===== src/rtl/reg_file_if.sv =====
// ---------------------------------------------------------------------------
// reg_file_if
//   Bundles the operand-read and writeback signals of the register file.
//
//   Signals (names match the datapath nets they carry):
//     RA, RB     read addresses for ports A and B      (master -> slave)
//     RW         write address                         (master -> slave)
//     Bus_W      write data                            (master -> slave)
//     reg_write  write enable, active high             (master -> slave)
//     Bus_A      read data for RA                      (slave  -> master)
//     Bus_B      read data for RB                      (slave  -> master)
//
//   Handshake: none. Reads are combinational and always valid; a write is
//   taken on every rising clock edge where reg_write is 1. There is no
//   valid/ready pair and no stall.
// ---------------------------------------------------------------------------
interface reg_file_if #(
  parameter int DATA_W = 32,
  parameter int ADDR_W = 5
);

  logic [ADDR_W-1:0] RA;
  logic [ADDR_W-1:0] RB;
  logic [ADDR_W-1:0] RW;
  logic [DATA_W-1:0] Bus_W;
  logic              reg_write;
  logic [DATA_W-1:0] Bus_A;
  logic [DATA_W-1:0] Bus_B;

  // Datapath / decode side drives addresses and writeback data.
  modport master (
    output RA,
    output RB,
    output RW,
    output Bus_W,
    output reg_write,
    input  Bus_A,
    input  Bus_B
  );

  // Register file side.
  modport slave (
    input  RA,
    input  RB,
    input  RW,
    input  Bus_W,
    input  reg_write,
    output Bus_A,
    output Bus_B
  );

endinterface


===== src/rtl/reg_file.sv =====
// ---------------------------------------------------------------------------
// reg_file
//   General-purpose register file: 2**ADDR_W registers of DATA_W bits.
//   Two combinational read ports (A, B) and one synchronous write port (W).
//   Register 0 always reads as zero and ignores writes.
//
//   Ports:
//     clk    system clock; writes commit on its rising edge
//     rst_n  asynchronous active-low reset; clears every register
//     bus    reg_file_if.slave (RA, RB, RW, Bus_W, reg_write, Bus_A, Bus_B)
//
//   Read/write to the same address in one cycle is not forwarded: the read
//   shows the old value until the edge, then the new one through the
//   combinational read path.
// ---------------------------------------------------------------------------
module reg_file #(
  parameter int DATA_W = 32,
  parameter int ADDR_W = 5
) (
  input  logic      clk,
  input  logic      rst_n,
  reg_file_if.slave bus
);

  localparam int DEPTH = 1 << ADDR_W;

  logic [DATA_W-1:0] regs_q [DEPTH];
  logic [DATA_W-1:0] regs_d [DEPTH];

  // Next-state: copy current contents, apply the single write, then pin R0.
  always_comb begin
    regs_d = regs_q;
    if (bus.reg_write && (bus.RW != '0)) begin
      regs_d[bus.RW] = bus.Bus_W;
    end
    regs_d[0] = '0;
  end

  // Reset wins over any write in flight; release needs no extra sync stage
  // because the first edge after release simply samples regs_d.
  always_ff @(posedge clk or negedge rst_n) begin
    if (!rst_n) begin
      for (int i = 0; i < DEPTH; i++) begin
        regs_q[i] <= '0;
      end
    end else begin
      regs_q <= regs_d;
    end
  end

  // Zero-latency reads. The R0 guard is kept explicit even though regs_q[0]
  // is always zero, so the read rule does not depend on the storage detail.
  // During reset every register is already zero, so both buses read zero.
  assign bus.Bus_A = (bus.RA == '0) ? '0 : regs_q[bus.RA];
  assign bus.Bus_B = (bus.RB == '0) ? '0 : regs_q[bus.RB];

endmodule


===== src/flat_wrapper.sv =====
// flat-port wrapper written by rule: the top's interface ports become plain ports
module reg_file_flat 
#(
  parameter int DATA_W = 32,
  parameter int ADDR_W = 5
)
  (clk, rst_n, bus_RA, bus_RB, bus_RW, bus_Bus_W, bus_reg_write, bus_Bus_A, bus_Bus_B);
  reg_file_if #(.DATA_W(DATA_W), .ADDR_W(ADDR_W)) bus_i ();
  input  logic clk;
  input  logic rst_n;
  input wire logic [$bits(bus_i.RA)-1:0] bus_RA;
  input wire logic [$bits(bus_i.RB)-1:0] bus_RB;
  input wire logic [$bits(bus_i.RW)-1:0] bus_RW;
  input wire logic [$bits(bus_i.Bus_W)-1:0] bus_Bus_W;
  input wire logic [$bits(bus_i.reg_write)-1:0] bus_reg_write;
  output wire logic [$bits(bus_i.Bus_A)-1:0] bus_Bus_A;
  output wire logic [$bits(bus_i.Bus_B)-1:0] bus_Bus_B;
  assign bus_i.RA = bus_RA;
  assign bus_i.RB = bus_RB;
  assign bus_i.RW = bus_RW;
  assign bus_i.Bus_W = bus_Bus_W;
  assign bus_i.reg_write = bus_reg_write;
  assign bus_Bus_A = bus_i.Bus_A;
  assign bus_Bus_B = bus_i.Bus_B;
  reg_file #(.DATA_W(DATA_W), .ADDR_W(ADDR_W)) u_core (.clk(clk), .rst_n(rst_n), .bus(bus_i));
endmodule

===== config.mk =====
export PLATFORM = ihp-sg13g2
export DESIGN_NAME = reg_file_flat
export DESIGN_NICKNAME = d
export VERILOG_FILES = /design/src/rtl/reg_file_if.sv /design/src/rtl/reg_file.sv /design/src/flat_wrapper.sv
export SDC_FILE = /design/constraint.sdc
export NUM_CORES = 2
export LEC_CHECK = 0
export BUFFER_PORTS_ARGS = -buffer_cell sg13g2_buf_2
export CAP_MARGIN = 0
export CORE_ASPECT_RATIO = 0.7
export CORE_UTILIZATION = 50
export CTS_BUF_LIST = sg13g2_buf_4
export DETAILED_ROUTE_END_ITERATION = 7
export PLACE_DENSITY_LB_ADDON = 0.08
export SETUP_SLACK_MARGIN = 0.02
export SLEW_MARGIN = 20
export SYNTH_ARGS = -nofsm -noshare
export SYNTH_HDL_FRONTEND = slang
export SYNTH_SLANG_ARGS = --single-unit

===== constraint.sdc =====
create_clock -name clk -period 2 [get_ports clk]
set_clock_uncertainty 0.1 [all_clocks]
set_input_delay 0.4 -clock clk [delete_from_list [all_inputs] [get_ports clk]]
set_output_delay 0.4 -clock clk [all_outputs]
set_load 0.02 [all_outputs]

# Yosys cells after proc, flatten, opt, wreduce, memory -nomap -nowiden
# Cells that the tools add are included.
[word_totals] regBits=992 latch_bits=0 mem_bits_rw=0 mem_bits_ro=0 input_bits=50 out_inout_bits=64 elab_cells=54 mem_count=0
[classes] addsub=0 n_mul=0 div=0 order_cmp=4 eq_ne=0 n_shift=0 mux=11 n_bitwise=3 n_reduce_logical=5
[ops] operator="1024-bit bitwise mux" count=1
[ops] operator="32-bit binary-select mux with 5-bit select" count=2
[ops] operator="32-bit two-way mux" count=7
[ops] operator="32-bit demux with 5-bit select" count=1
[ops] operator="6-bit greater-or-equal comparator (second input constant)" count=3
[ops] operator="5-bit NOT with 6-bit output" count=3
[ops] operator="5-bit zero test" count=2
[ops] operator="6-bit by 1-bit less-than comparator with 1-bit output (second input constant)" count=1
[ops] operator="5-bit nonzero test" count=1
[ops] operator="1-bit logical AND" count=2

# Longest topological paths before layout
[logic_depth] ltp_word=6 mapped_depth=8 ltp_nobuf=5

# Least setup slack after synthesis
# OpenSTA, ideal clock, no wires.
[synth_path] path_type="in2out" from="input bus_RB[2]" to="output bus_Bus_B[16]" arrival_time_ns=1.285 required_ns=1.500 slack_ns=0.215 path_stages=7 path_buffers=3 cell_sequence="buf_8 -> buf_8 -> buf_4 -> mux4_1 -> mux2_1 -> o21ai_1 -> nand2_1"
[synth_via] elab_chain_cells=5 elab_cells_between_ends=6 classes_between="mux (4); bitwise (1); reduce/logical (1)"
[synth_lines] element="start: declaration" line="flat_wrapper.sv:12" text="input wire logic [$bits(bus_i.RB)-1:0] bus_RB;"
[synth_lines] element="5-bit NOT with 6-bit output (not written as such)" line="reg_file.sv:55" text="assign bus.Bus_B = (bus.RB == '0) ? '0 : regs_q[bus.RB];"
[synth_lines] element="32-bit binary-select mux with 5-bit select" line="reg_file.sv:55"
[synth_lines] element="32-bit two-way mux (not written as such) (2 in series)" line="reg_file.sv:55"
[synth_lines] element="32-bit two-way mux (*)" line="reg_file.sv:55"
[synth_lines] element="end: declaration" line="flat_wrapper.sv:17" text="output wire logic [$bits(bus_i.Bus_B)-1:0] bus_Bus_B;"
# Mark *: on every way between the ends. The rest lies on a longest branch, timed or not. The select of a mux whose other input is x is not followed.

# Final worst setup path
[layout_path] from="register u_core.regs_q[390] (netlist bit)" to="output bus_Bus_B[6]"
[layout_via] elab_chain_cells=4
[layout_lines] element="start: declaration" line="reg_file.sv:27" text="logic [DATA_W-1:0] regs_q [DEPTH];"
[layout_lines] element="start signal: assignment" line="reg_file.sv:47" text="regs_q <= regs_d;"
[layout_lines] element="32-bit binary-select mux with 5-bit select" line="reg_file.sv:55"
[layout_lines] element="32-bit two-way mux (not written as such) (2 in series)" line="reg_file.sv:55"
[layout_lines] element="32-bit two-way mux" line="reg_file.sv:55"
# Every way passes these cells. The select of a mux whose other input is x is not followed.

==> results.yml <==
detailed_routing:
  vias: 37400
  routed_wl_mm: 266
  vias_per_cell: 7.77
  routedWlPerCell_um: 55.3
  drt-initial-drc-count: 2348
  drc: 0
  firstDrtPassIters: 5
  postRouteAntennaNets: 0
synth:
  ys_warn_count: 1
  synth_ff_type: "dfrbpq_1"
  synth_top_area_frac: 0.482
  syn_nets: 3687
  ys_seq_elements: 992
  synth.area.mux_share: 0.389
  synth-seq-area-share: 0.482
  synthTopCellsByArea: "dfrbpq_1 (48%), mux2_1 (21%), mux4_1 (17%), buf_8 (3.3%), buf_16 (1.6%)"
  syn_area_sq_um: 101000
  yosysMostFrequentCell: "mux2_1"
  synth_area_per_cell_sq_um: 27.7
  synth_comb_area_leader: "multiplexers"
  synth-simple-area-share: 0.0227
  synthXorXnorAreaFrac: 0
  synth_cell_types: 35
  synth_top_area_cell: "dfrbpq_1"
  synth_compound_gate_area_share: 0.0275
  synth_common_cells: "mux2_1 (1178), dfrbpq_1 (992), mux4_1 (455)"
  synth_cells: 3637
power_and_ir_drop:
  p_clk_frac: 0.182
  comb_power_share: 0.176
  switchingPower_mw: 10.9
  sw_frac_of_total: 0.205
  p_per_area_nw_per_um2: 463
  vdd_ir_drop_max_uv: 15000
  p_leak_nw: 6200
  pwr-share-seq: 0.642
  p_int_mw: 42.2
sta:
  worstMarginPinSlew_ps: 346
  relSlewSlack: 0.862
  hold_viol_final: 0
  drv_fanout: 1
  rsz0062_at_grt: "yes"
  period_share: 1.12
  drv_slew: 0
  period_minus_slack_ps: 2230
  fin_hold_ws_ps: 110
  max_freq_ghz: 0.448
  setup_violations: 64
  worst_slack_ps: -233
cts:
  clk_latency_ps: 670
  cts-buffers-inserted: 218
  cts_root_buf: "buf_4"
  clock-sinks: 992
  cts_tree: "built"
  clk_pin_slew_ps: 50
  clockBufferDepth: 4
  cts_max_level: 5
critical_path:
  cp_max_fo: 3
  worst_setup_path_end_kind: "output pin"
  critPathMaxStageDelay_ps: 220
  cp_cell_sequence: "mux4_1 -> mux2_1 -> o21ai_1 -> nand2_2 -> buf_8 -> buf_8"
  crit_top_cell: "buf_8"
  critical_path_buf_inv_count: 2
  critPathArrivalTime_ps: 1730
  worstSetupPathType: "reg -> out"
  start_kind: "flop"
  cp_top_family: "multiplexers"
  crit_required_ps: 1500
  cp_slowest_cell: "o21ai_1"
final_layout:
  antenna_cells: 0
  largest_register_ffs: 992
  top_regs: "u_core.regs_q (992)"
  drive_gt1_frac: 0.296
  top_register: "u_core.regs_q"
  final_area_sq_um: 115000
  fin_nets: 4757
  final_cell_count_no_fill: 4817
  area_growth_pct: 13.9
placed_design:
  placed_cells: 4344
  postPlaceCellArea_sq_um: 107000
  gp_congestion: 0.495
  numPortBuffers: 113
  hpwl_mm: 201
run_status:
  violations: "max-fanout violations, negative setup slack"
  outcome: "complete, but fails checks"
global_route:
  grt_max_degree: 17
  grt_pass1_vias: 39800
  grt.overflow.total: 0
  grt_pass1_wl_mm: 371
  grt.total_usage: 0.142
  antenna_found_initial: 1
die:
  core_sq_um: 199000
  start_util: 0.507
  io_pins: 114
  die_h_um: 411
  die_x_um: 572
  rows: 98
  dieArea_sq_um: 235000
  n_tap_cell: 0
flow_run:
  maxCapViolations: 0
hold_path:
  hold_class: "in -> reg"
==> kinds of logic after synthesis <==
logic type / Yosys count
DFF: 992
muxes: 1659
AOI/OAI and AO/OA: 255
buffers and inverters: 481
and+or+nand+nor: 250
==> final timing paths <==
path | startpoint | to | slack [ps] | depth (start not counted)
min | bus_RW[4] | u_core.regs_q[959] | 110 | 4
max in group asynchronous | rst_n | u_core.regs_q[846] | 780 | 6
min in group asynchronous | rst_n | u_core.regs_q[541] | 440 | 4
max reg2reg | u_core.regs_q[220] | u_core.regs_q[220] | 1330 | 3
min reg2reg | u_core.regs_q[416] | u_core.regs_q[416] | 230 | 1
max | u_core.regs_q[390] | bus_Bus_B[6] | -230 | 6
==> worst reg2reg max path, stage by stage (launching register included) <==
cell      delay, ps
dfrbpq_2        190
buf_2            80
buf_1            80
mux2_1          110
==> final cells by class <==
type	count	area, sq um
inverter	24	143
clock buffer	227	3290
multi-input combinational	2164	44700
timing repair buffer	1307	16800
sequential	992	49200
fill	9523	83800
clock inverter	103	635
==> what timing repair did <==
item	CTS	global route
hold endpoints to repair	464	3
gates resized for setup	449	128
hold buffers	32	1
endpoints found under the setup margin	64	64
setup buffers	80	33
gates cloned	0	0
pin swaps	121	72
==> per-stage QoR <==
step	setup TNS, ps	setup slack [ps]	power, mW	utilization
floorplan	0	215	39.4	-
global placement	-12390	-326	42.3	0.539
detailed placement	-16010	-655	42.5	0.539
CTS	-9790	-318	52.6	0.574
global route	-16670	-440	54.6	0.578
finish	-5870	-233	53.1	0.578
==> metal layers <==
layer,vias to the layer above,track usage,wire (um)
Metal4,17,0.00232,6970
Metal1,17400,-,-
Metal5,-,0.000201,240
Metal2,19100,0.312,127000
Metal3,919,0.256,132000
==> placed cells by master, fill, tap and decap left out, types with 17 or more instances in the layout <==
cell type,n
mux2_1,1161
dfrbpq_1,649
buf_1,621
mux4_1,455
buf_4,343
dfrbpq_2,343
buf_8,247
buf_2,245
a22oi_1,136
inv_1,87
buf_16,45
mux2_2,43
nand2_1,42
a221oi_1,40
nand2_2,40
o21ai_1,40
inv_2,36
dlygate4sd3_1,33
nor2_1,31
nand2b_1,25
a21oi_1,20
a21oi_2,19
nor3_2,18
nor2_2,17
==> power by group through the flow <==
stage | Clock [mW] | Sequential (mW) | Combinational, mW
floorplan | 0 | 33.3 | 6.14
global placement | 0 | 33.9 | 8.33
detailed placement | 0 | 34.1 | 8.46
CTS | 9.52 | 33.9 | 9.13
global route | 10.4 | 34.3 | 9.90
finish | 9.67 | 34.1 | 9.36
Note: power is estimated with default switching activity, not from simulation.
